**src/rtl/mem_port_arbiter.sv**
```systemverilog
// Two-requester (instruction fetch / data) arbiter onto a single shared memory port.
// Round-robin on ties, fixed MEM_LAT access cycles, one-cycle response with ack.
module mem_port_arbiter #(
  parameter int AW      = 13,
  parameter int DW      = 32,
  parameter int MEM_LAT = 2
) (
  input  logic          clk,
  input  logic          reset,
  input  logic          if_req,
  input  logic [AW-1:0] if_addr,
  output logic          if_ack,
  output logic [DW-1:0] if_rdata,
  input  logic          dm_req,
  input  logic          dm_we,
  input  logic [AW-1:0] dm_addr,
  input  logic [DW-1:0] dm_wdata,
  output logic          dm_ack,
  output logic [DW-1:0] dm_rdata,
  output logic          mem_en,
  output logic          mem_we,
  output logic [AW-1:0] mem_addr,
  output logic [DW-1:0] mem_wdata,
  input  logic [DW-1:0] mem_rdata,
  output logic          busy
);

  typedef enum logic [1:0] {IDLE, ACCESS, RESP} state_t;

  localparam logic [3:0] LAST_CNT = 4'(MEM_LAT - 1);

  state_t          state;
  state_t          state_nxt;
  logic [3:0]      cnt;
  logic            last_dm;
  logic            lat_we;
  logic [AW-1:0]   lat_addr;
  logic [DW-1:0]   lat_wdata;
  logic            pick_dm;

  // last_dm doubles as the current grant while a transaction is in flight.
  assign pick_dm = dm_req & (~if_req | ~last_dm);

  always_ff @(posedge clk) begin
    if (reset) state <= IDLE;
    else       state <= state_nxt;
  end

  always_comb begin
    state_nxt = state;
    case (state)
      IDLE:    if (if_req || dm_req) state_nxt = ACCESS;
      ACCESS:  if (cnt == LAST_CNT)  state_nxt = RESP;
      RESP:    state_nxt = IDLE;
      default: state_nxt = IDLE;
    endcase
  end

  always_ff @(posedge clk) begin
    if (reset) begin
      cnt       <= '0;
      last_dm   <= 1'b1;
      lat_we    <= 1'b0;
      lat_addr  <= '0;
      lat_wdata <= '0;
      if_rdata  <= '0;
      dm_rdata  <= '0;
    end else begin
      case (state)
        IDLE: begin
          cnt <= '0;
          if (if_req || dm_req) begin
            last_dm   <= pick_dm;
            lat_addr  <= pick_dm ? dm_addr : if_addr;
            lat_we    <= pick_dm & dm_we;
            lat_wdata <= pick_dm ? dm_wdata : '0;
          end
        end
        ACCESS: begin
          cnt <= cnt + 4'd1;
          if (cnt == LAST_CNT && !lat_we) begin
            if (last_dm) dm_rdata <= mem_rdata;
            else         if_rdata <= mem_rdata;
          end
        end
        default: cnt <= '0;
      endcase
    end
  end

  always_comb begin
    mem_en    = (state == ACCESS);
    mem_we    = (state == ACCESS) & lat_we;
    mem_addr  = lat_addr;
    mem_wdata = lat_wdata;
    if_ack    = (state == RESP) & ~last_dm;
    dm_ack    = (state == RESP) &  last_dm;
    busy      = (state != IDLE);
  end

endmodule

```
**config.mk**
```make
export PLATFORM = asap7
export DESIGN_NAME = mem_port_arbiter
export DESIGN_NICKNAME = d
export VERILOG_FILES = /design/src/rtl/mem_port_arbiter.sv
export SDC_FILE = /design/constraint.sdc
export NUM_CORES = 1
export LEC_CHECK = 0
export ABC_AREA = 1
export BUFFER_PORTS_ARGS = -buffer_cell BUFx2_ASAP7_75t_R
export CORE_UTILIZATION = 54
export CORNER = TC
export DETAILED_ROUTE_END_ITERATION = 12
export PLACE_DENSITY = 0.83
export SLEW_MARGIN = 20
export SYNTH_ARGS = -nofsm -noshare
export SYNTH_HDL_FRONTEND = slang
export SYNTH_SLANG_ARGS = --single-unit
```
**constraint.sdc**
```tcl
# times in ps, capacitances in fF
create_clock -name clk -period 265 [get_ports clk]
set_input_delay 13.25 -clock clk [delete_from_list [all_inputs] [get_ports clk]]
set_output_delay 13.25 -clock clk [all_outputs]
set_load 5 [all_outputs]
```
==> impl_metrics.py, run 1 <==
metrics = {
    "status": {
        "status": "finished, violations left",
        "violations": "negative setup slack",
    },
    "final_layout": {
        "nNetsFinal": 1268,
        "area_growth_pct": 45.5,
        "drive_gt1_share_pct": 50.2,
        "diodes": 0,
    },
    "yosys": {
        "synth_cell_type_count": 27,
        "yosysWarningCount": 1,
        "synth_cells": 682,
        "syn-cell-area_sq_um": 92.8,
        "syn-num-nets": 777,
        "ys_ff_latch": 117,
        "syn_area_per_cell_sq_um": 0.136,
        "ys_seq_area_share_pct": 36.8,
    },
    "power_and_ir_drop": {
        "peakVddDrop_mv": 7.88,
        "p_switching_w": 0.000564,
        "power-per-cell-area_nw_per_um2": 12800,
        "clkPwrFrac_pct": 37.7,
        "p_int_w": 0.00116,
        "p_leak_nw": 127,
        "comb_power_share_pct": 28.4,
        "total_power_w": 0.00173,
        "swShare_pct": 32.7,
        "seqPwrFrac_pct": 33.9,
    },
    "critical_path": {
        "slowest_stage": "DFFHQNx2",
        "worstSetupStartpointType": "flop",
        "end_kind": "flop",
        "cp.arrival_ps": 376,
        "cpPeakStageDelay_ps": 73,
        "critPathKind": "flop to flop",
        "critical_path.max_fanout": 46,
        "worstPathCellList": "NAND2x2, NOR2x1, BUFx10, NAND3x1, BUFx2, AOI21x1",
        "critical_path_required_ps": 338,
    },
    "route": {
        "drc": 0,
        "vias": 8247,
        "drt_iter0_markers": 149,
        "wl_per_cell_um": 1.99,
        "firstDrtPassIters": 6,
        "via_per_inst": 6.43,
        "routed_wl_um": 2550,
        "final_antenna_net_count": 0,
    },
    "placement": {
        "dpl.hpwl_um": 1350,
        "place_congestion": 0.558,
        "portBuffers": 208,
    },
    "sta": {
        "min_period_ps": 302,
        "slew_headroom_pct": 42.5,
        "tns_ps": -790,
        "clock.fmax_mhz": 3310,
        "slew_violations": 0,
        "hold_viol_final": 0,
        "timing.final.ws_setup_ps": -37.5,
        "fin_worst_skew_ps": 4.40,
        "min_period_over_period_pct": 114,
        "setup_viol": 33,
        "worstMarginPinSlew_ps": 184,
    },
    "job": {
        "maxCapViolCount": 0,
    },
    "global_routing": {
        "grt_pass1_vias": 7338,
        "grt_pass1_wl_um": 3600,
        "gr-usage-m2_pct": 24.0,
        "m4_usage_pct": 6.67,
        "grt.total_usage_pct": 12.3,
        "grt_max_degree": 50,
        "grt.overflow.total": 0,
        "grtUsagem3_pct": 24.9,
        "top_usage_layer": "M3",
    },
    "hold_path": {
        "hp-class": "primary input to flop",
    },
    "clocking": {
        "cts.path.max_buffers": 2,
        "numCtsBuffers": 17,
        "cts.sinks": 117,
        "path_clk_slew_ps": 15,
        "clock_latency_ps": 82,
        "cts_tree": "built",
        "root_buffer": "BUFx4",
        "h-tree-depth": 4,
    },
    "floorplan": {
        "ioPinCount": 209,
        "fp.dieH_um": 15.1,
        "core_sq_um": 169,
        "die_x_um": 15.1,
        "initial_utilization_pct": 54.8,
        "num_rows": 48,
        "die_area_sq_um": 228,
    },
}
==> state kept, by name, summed over array words and instances (netlist names) <==
register and flops:
lat_we 1, mem_addr 13, cnt 4, mem_wdata 32, last_dm 1, state 2
if_rdata 32, dm_rdata 32
==> critical path: cells and delay by family (launching register included) <==
| family | cells | cell delay (ps) |
|---|---|---|
| simple gates | 3 | 96 |
| flops | 1 | 73 |
| compound gates | 1 | 9 |
| buf+inv | 2 | 61 |
==> final cells by class <==
| cell class | instances | area [sq um] |
|---|---|---|
| multi-input cells | 375 | 46.6 |
| repair buffers | 527 | 39.8 |
| fillers | 606 | 34.2 |
| flip-flops and latches | 117 | 34.1 |
| inverters | 135 | 6.04 |
| clock buffers | 24 | 5.09 |
| well taps | 96 | 2.80 |
| clock inverters | 8 | 0.642 |
==> cell usage in the layout (no fill, tap or decap), drive strengths merged <==
master	n
OAI22	1
NOR2	7
AOI21	110
NAND3	96
OAI21	64
AND3	8
NOR3	1
OR3	3
OA21	14
BUF	551
AND2	2
INV	143
DFFHQN	117
NAND2	56
AO21	13
==> per-layer routing <==
metal  vias up  wire (um)
M4         132        339
M7           -          0
M3         636       1320
M1        3152          -
M2        4327        775
M6           0          0
M5           0        114
==> through the flow <==
stage,cell area (sq um),setup WS [ps],util (%),std cells,hold WS [ps]
after detailed placement,107,18.8,63.2,953,41.3
after global routing,135,-14.8,79.8,1282,0.243
after floorplan,92.8,28.2,-,682,22.4
after global placement,107,23.7,63.2,953,40.9
final,135,-37.5,79.8,1282,3.89
after CTS,127,5.29,75.1,1184,-39.7
==> cells in the mapped netlist (all sizes together) <==
master / number / share of area [%]
NAND3: 96 / 17
OAI22: 1 / 0.16
OAI21: 64 / 8.0
OA21: 14 / 1.5
NOR2: 7 / 0.66
DFFHQN: 117 / 37
OR3: 3 / 0.28
AND3: 8 / 0.75
INV: 135 / 6.5
AOI21: 110 / 14
BUF: 55 / 7.2
NOR3: 1 / 0.31
AO21: 13 / 1.2
AND2: 2 / 0.19
NAND2: 56 / 5.5
==> path summary, 6_finish.rpt <==
check / startpoint / end / slack, ps / depth (start not counted)
worst max-delay path: state[0]$_SDFFE_PP0P_ / mem_wdata[13]$_SDFFE_PP0P_ / -37 / 6
worst min-delay path: if_addr[10] / mem_addr[10]$_SDFFE_PP0P_ / 4 / 6
worst max register to register: state[0]$_SDFFE_PP0P_ / mem_wdata[13]$_SDFFE_PP0P_ / -37 / 6
worst min register to register: dm_rdata[16]$_SDFFE_PP0P_ / dm_rdata[16]$_SDFFE_PP0P_ / 63 / 3
==> cells by family (layout without fill, tap and decap cells) <==
| family | count (synthesis) | in the layout | share of synthesized area, % |
|---|---|---|---|
| simple gates | 173 | 173 | 24.8 |
| buf+inv | 190 | 694 | 13.6 |
| flops | 117 | 117 | 36.8 |
| compound gates | 202 | 202 | 24.8 |
==> power groups by stage <==
| stage | clock network (W) | logic [W] | registers (W) |
|---|---|---|---|
| floorplan | 0 | 0.000344 | 0.000598 |
| CTS | 0.000651 | 0.000449 | 0.000584 |
| global placement | 0 | 0.000394 | 0.000600 |
| detailed placement | 0 | 0.000396 | 0.000600 |
| finish | 0.000651 | 0.000490 | 0.000586 |
| global route | 0.000671 | 0.000504 | 0.000586 |
==> timing repair <==
| action | in CTS | in global routing |
|---|---|---|
| setup buffers | 0 | 1 |
| gates resized for setup | 0 | 11 |
| hold endpoints to repair | 112 | 74 |
| endpoints found under the setup margin | 0 | 27 |
| hold buffers | 199 | 97 |
Note: power is estimated with default switching activity, not from simulation.
==> run 2, diff against run 1 <==
--- a/config.mk
+++ b/config.mk
@@ -10,7 +10,7 @@
 export CORE_UTILIZATION = 54
 export CORNER = TC
 export DETAILED_ROUTE_END_ITERATION = 12
-export PLACE_DENSITY = 0.83
+export PLACE_DENSITY_LB_ADDON = 0.25
 export SLEW_MARGIN = 20
 export SYNTH_ARGS = -nofsm -noshare
 export SYNTH_HDL_FRONTEND = slang
==> run 2 against run 1 <==
Effect of this change: the run still ends with negative setup slack unresolved; first-iteration DRC count increased by 57%; via count decreased by 0.17%; worst hold slack got worse by 2.2 ps; setup slack improved by 29 ps; clock skew increased by 1.1 ps; highest routed layer unchanged; largest cell class unchanged; core utilization increased by 0.77 points; sequential cell count unchanged; global-route usage decreased by 0.20 points; final area increased by 0.97%.
==> impl_metrics.py, run 2 (same netlist as run 1, synthesis figures left out) <==
metrics = {
    "status": {
        "status": "finished, violations left",
        "violations": "negative setup slack",
    },
    "final_layout": {
        "area_growth_pct": 47.0,
        "diodes": 0,
        "mostFrequentLayoutCells": "BUFx2 (512), INVx1 (129), DFFHQNx1 (115)",
        "nNetsFinal": 1276,
        "final_util_pct": 80.6,
        "drive_gt1_share_pct": 50.2,
        "layout.cells.most_common": "BUFx2",
    },
    "floorplan": {
        "initial_utilization_pct": 54.8,
        "fp.dieH_um": 15.1,
        "ioPinCount": 209,
        "die_area_sq_um": 228,
        "core_sq_um": 169,
        "num_rows": 48,
        "die_x_um": 15.1,
    },
    "power_and_ir_drop": {
        "p_leak_nw": 129,
        "swShare_pct": 30.0,
        "clkPwrFrac_pct": 42.3,
        "p_switching_w": 0.000556,
        "comb_power_share_pct": 26.1,
        "p_int_w": 0.00130,
        "seqPwrFrac_pct": 31.6,
        "power-per-cell-area_nw_per_um2": 13600,
        "peakVddDrop_mv": 5.81,
    },
    "placement": {
        "portBuffers": 208,
        "place_congestion": 0.567,
        "post-place-ws_ps": 18.7,
        "dpl.hpwl_um": 1420,
    },
    "route": {
        "wl_m2_um": 787,
        "routed_wl_um": 2510,
        "via_per_inst": 6.39,
        "drt_iter0_markers": 234,
        "wl_per_cell_um": 1.94,
        "m4_length_um": 311,
        "final_antenna_net_count": 0,
        "firstDrtPassIters": 6,
        "drc": 0,
        "wl_m3_um": 1290,
        "vias": 8233,
    },
    "global_routing": {
        "grt_max_degree": 48,
        "grt_pass1_wl_um": 3550,
        "grt.overflow.total": 0,
        "grt_pass1_vias": 7443,
        "grt.total_usage_pct": 12.1,
    },
    "sta": {
        "slew_violations": 0,
        "hold_viol_final": 0,
        "slew_headroom_pct": 60.7,
        "timing.final.ws_setup_ps": -8.56,
        "min_period_over_period_pct": 103,
        "fin_hold_ws_ps": 1.68,
        "fin_worst_skew_ps": 5.53,
        "min_period_ps": 274,
        "clock.fmax_mhz": 3660,
        "setup_viol": 14,
        "worstMarginPinSlew_ps": 126,
    },
    "clocking": {
        "clock_latency_ps": 84,
        "cts.sinks": 117,
        "cts.path.max_buffers": 2,
        "numCtsBuffers": 17,
        "h-tree-depth": 4,
        "root_buffer": "BUFx4",
        "path_clk_slew_ps": 14,
        "cts_tree": "built",
    },
    "critical_path": {
        "cp.arrival_ps": 346,
        "critPathKind": "flop to flop",
        "ff2ff_path_depth": 6,
        "worst-r2r-setup-slack_ps": -9,
        "worstReg2RegEnd": "mem_wdata[25]$_SDFFE_PP0P_",
        "timing.rr.start": "state[0]$_SDFFE_PP0P_",
        "worstSetupStartpointType": "flop",
        "critical_path_required_ps": 337,
        "critical_path.max_fanout": 46,
        "end_kind": "flop",
    },
    "hold_path": {
        "hold_end": "mem_addr[5]$_SDFFE_PP0P_",
        "hold_start": "if_addr[5]",
        "hp-class": "primary input to flop",
        "holdPathStages": 6,
    },
    "job": {
        "maxCapViolCount": 0,
    },
}
## run 2: per-layer routing
metal  up-vias  part of all wire [%]  track usage, %
M3         608                    51            24.8
M5           0                   4.9            3.97
M2        4319                    31            24.1
M1        3170                     -               -
M7           -                     0               0
M6           0                     0               0
M4         136                    12            6.10
## run 2: area by class of cell
type / count / area (sq um)
Inverter: 135 / 6.04
Tap cell: 96 / 2.80
Clock buffer: 27 / 6.72
Sequential cell: 117 / 34.1
Timing Repair Buffer: 535 / 40.2
Multi-Input combinational cell: 375 / 46.2
Clock inverter: 4 / 0.321
Fill cell: 628 / 32.9
## run 2: critical path, stage by stage, from the launching register on
cell      delay (ps)
DFFHQNx2          75
NAND2x2           22
NOR2x1            20
BUFx6f            41
NAND3x1           41
BUFx2             27
AOI21x1           11
## run 2: how the worst max path moves through the flow
| stage | to | start |
|---|---|---|
| after floorplan | mem_wdata[22]$_SDFFE_PP0P_ | state[0]$_SDFFE_PP0P_ |
| after global placement | lat_we$_SDFFE_PP0P_ | state[0]$_SDFFE_PP0P_ |
| after detailed placement | lat_we$_SDFFE_PP0P_ | state[0]$_SDFFE_PP0P_ |
| after CTS | mem_we | lat_we$_SDFFE_PP0P_ |
| after global routing | mem_wdata[15]$_SDFFE_PP0P_ | state[0]$_SDFFE_PP0P_ |
| final | mem_wdata[25]$_SDFFE_PP0P_ | state[0]$_SDFFE_PP0P_ |
## run 2: what timing repair did
| action | CTS | global route |
|---|---|---|
| hold buffers | 199 | 106 |
| endpoints found under the setup margin | 0 | 28 |
| gates resized for setup | 0 | 4 |
| endpoints found under the hold margin | 111 | 70 |
| setup buffers | 0 | 1 |
## run 2: stage by stage
step	instance area [sq um]	std cells	TNS (ps)	total power, W
floorplan	92.8	682	0	0.000943
global placement	107	952	0	0.000991
detailed placement	107	952	0	0.000995
CTS	128	1182	0	0.00182
global route	136	1289	-2.66	0.00189
finish	136	1289	-54.9	0.00185
## run 2: power groups by stage
stage / sequential (W) / clock [W] / combinational, W
detailed placement: 0.000600 / 0 / 0.000395
global route: 0.000586 / 0.000804 / 0.000499
CTS: 0.000585 / 0.000785 / 0.000449
finish: 0.000586 / 0.000782 / 0.000483
floorplan: 0.000598 / 0 / 0.000344
global placement: 0.000600 / 0 / 0.000392
==> run 3, diff against run 2 <==
--- a/config.mk
+++ b/config.mk
@@ -7,9 +7,11 @@
 export LEC_CHECK = 0
 export ABC_AREA = 1
 export BUFFER_PORTS_ARGS = -buffer_cell BUFx2_ASAP7_75t_R
-export CORE_UTILIZATION = 54
+export CORE_UTILIZATION = 55
 export CORNER = TC
+export CTS_BUF_LIST = BUFx8_ASAP7_75t_R
 export DETAILED_ROUTE_END_ITERATION = 12
+export GPL_TIMING_DRIVEN = 0
 export PLACE_DENSITY_LB_ADDON = 0.25
 export SLEW_MARGIN = 20
 export SYNTH_ARGS = -nofsm -noshare
==> run 3 against run 2 <==
Effect of this change: non-clock buffer count fell by 97; global-route usage is 0.085 points higher; power is 16% lower; the run now ends clean; critical endpoint is now mem_addr[9]$_SDFFE_PP0P_.
==> impl_metrics.py, run 3 (same netlist as run 1, synthesis figures left out) <==
metrics = {
    "sta": {
        "fin_hold_ws_ps": 1.54,
        "tns_ps": 0,
        "fin_worst_skew_ps": 2.97,
        "clock.fmax_mhz": 3970,
        "slew_headroom_pct": 66.7,
        "timing.final.ws_setup_ps": 13.2,
        "hold_viol_final": 0,
        "min_period_over_period_pct": 95.0,
        "worstMarginPinSlew_ps": 107,
        "slew_violations": 0,
        "rsz0062_at_grt": "no",
        "setup_viol": 0,
        "min_period_ps": 252,
    },
    "clocking": {
        "path_clk_slew_ps": 14,
        "h-tree-depth": 4,
        "cts_resized": 0,
        "cts.path.max_buffers": 2,
        "cts_tree": "built",
        "post-cts-setup-buffer-count": 0,
        "numCtsBuffers": 17,
        "root_buffer": "BUFx8",
        "clock_latency_ps": 60,
        "cts.sinks": 117,
        "hold_buffers": 175,
    },
    "global_routing": {
        "grt_max_degree": 17,
        "grt_pass1_wl_um": 3560,
        "grt_pass1_vias": 7579,
        "grt.overflow.total": 0,
        "grt.total_usage_pct": 12.2,
    },
    "route": {
        "vias": 7496,
        "drt_iter0_markers": 135,
        "drc": 0,
        "via_per_inst": 6.30,
        "firstDrtPassIters": 4,
        "routed_wl_um": 2230,
        "wl_per_cell_um": 1.87,
        "final_antenna_net_count": 0,
    },
    "power_and_ir_drop": {
        "p_int_w": 0.00104,
        "comb_power_share_pct": 31.5,
        "swShare_pct": 33.6,
        "clkPwrFrac_pct": 31.1,
        "seqPwrFrac_pct": 37.4,
        "p_leak_nw": 117,
        "p_switching_w": 0.000525,
        "power-per-cell-area_nw_per_um2": 12200,
        "total_power_w": 0.00156,
        "peakVddDrop_mv": 4.72,
    },
    "status": {
        "status": "finished clean",
    },
    "final_layout": {
        "layout.cells.most_common": "BUFx2",
        "fin_cells": 1189,
        "diodes": 0,
        "nNetsFinal": 1179,
        "final.fill_count": 689,
        "mostFrequentLayoutCells": "BUFx2 (402), INVx1 (131), DFFHQNx1 (117)",
        "drive_gt1_share_pct": 45.3,
        "area_growth_pct": 37.7,
    },
    "critical_path": {
        "worstSetupStartpointType": "flop",
        "cp.arrival_ps": 301,
        "critical_path.max_fanout": 10,
        "critPathKind": "flop to flop",
        "end_kind": "flop",
        "critical_path_required_ps": 314,
    },
    "placement": {
        "place_congestion": 0.565,
        "dpl.hpwl_um": 1520,
        "dp_cells": 983,
        "portBuffers": 207,
        "post-place-ws_ps": 18.3,
    },
    "floorplan": {
        "core_sq_um": 164,
        "fp.dieH_um": 15.0,
        "initial_utilization_pct": 56.4,
        "num_rows": 47,
        "die_area_sq_um": 225,
        "die_x_um": 15.0,
        "ioPinCount": 209,
    },
    "job": {
        "maxCapViolCount": 0,
    },
    "hold_path": {
        "hp-class": "primary input to flop",
    },
}
-- run 3: cell count changes in the layout (fill, tap and decap cells not counted), sizes merged --
cell	previous run	this run
BUF	562	459
INV	139	144
-- run 3: cell type report --
cell class | count | area [sq um] | share of cell area, %
multi-input cells | 375 | 46.0 | 36.0
flip-flops and latches | 117 | 34.1 | 26.7
repair buffers | 383 | 27.9 | 21.8
plain buffers | 55 | 6.66 | 5.21
inverters | 135 | 6.01 | 4.70
clock buffers | 21 | 3.67 | 2.87
well taps | 94 | 2.74 | 2.14
clock inverters | 9 | 0.642 | 0.502
-- run 3: power by group through the flow --
stage / logic (W) / registers (W) / clock network (W)
2_1_floorplan: 0.000344 / 0.000598 / 0
3_3_place_gp: 0.000434 / 0.000600 / 0
3_5_place_dp: 0.000438 / 0.000600 / 0
4_1_cts: 0.000488 / 0.000585 / 0.000487
5_1_grt: 0.000509 / 0.000585 / 0.000503
6_report: 0.000492 / 0.000585 / 0.000486
-- run 3: stage by stage --
step,utilization [%],cell area [sq um]
2_1_floorplan,-,92.8
3_3_place_gp,67.3,111
3_5_place_dp,67.3,111
4_1_cts,77.7,128
5_1_grt,77.7,128
6_report,77.7,128
-- run 3: final timing paths --
kind | from | endpoint | slack (ps) | cells past startpoint
setup / recovery | state[0]$_SDFFE_PP0P_ | mem_addr[9]$_SDFFE_PP0P_ | 13 | 7
hold / removal | mem_rdata[27] | if_rdata[27]$_SDFFE_PP0P_ | 2 | 4
setup reg to reg | state[0]$_SDFFE_PP0P_ | mem_addr[9]$_SDFFE_PP0P_ | 13 | 7
hold reg to reg | dm_rdata[23]$_SDFFE_PP0P_ | dm_rdata[23]$_SDFFE_PP0P_ | 63 | 3
-- run 3: critical path, stage by stage, from the launching register on --
cell and delay [ps]:
DFFHQNx1 74, NAND2x2 25, NOR2x1 17, BUFx3 31, BUFx3 33, OA21x2 24
AOI21x1 13, BUFx2 19
-- run 3: metal layers --
metal | global-route usage, % | wire length [um]
M4 | 5.64 | 256
M7 | 0 | 0
M3 | 25.4 | 1110
M2 | 23.9 | 748
M6 | 0 | 0
M5 | 4.49 | 108
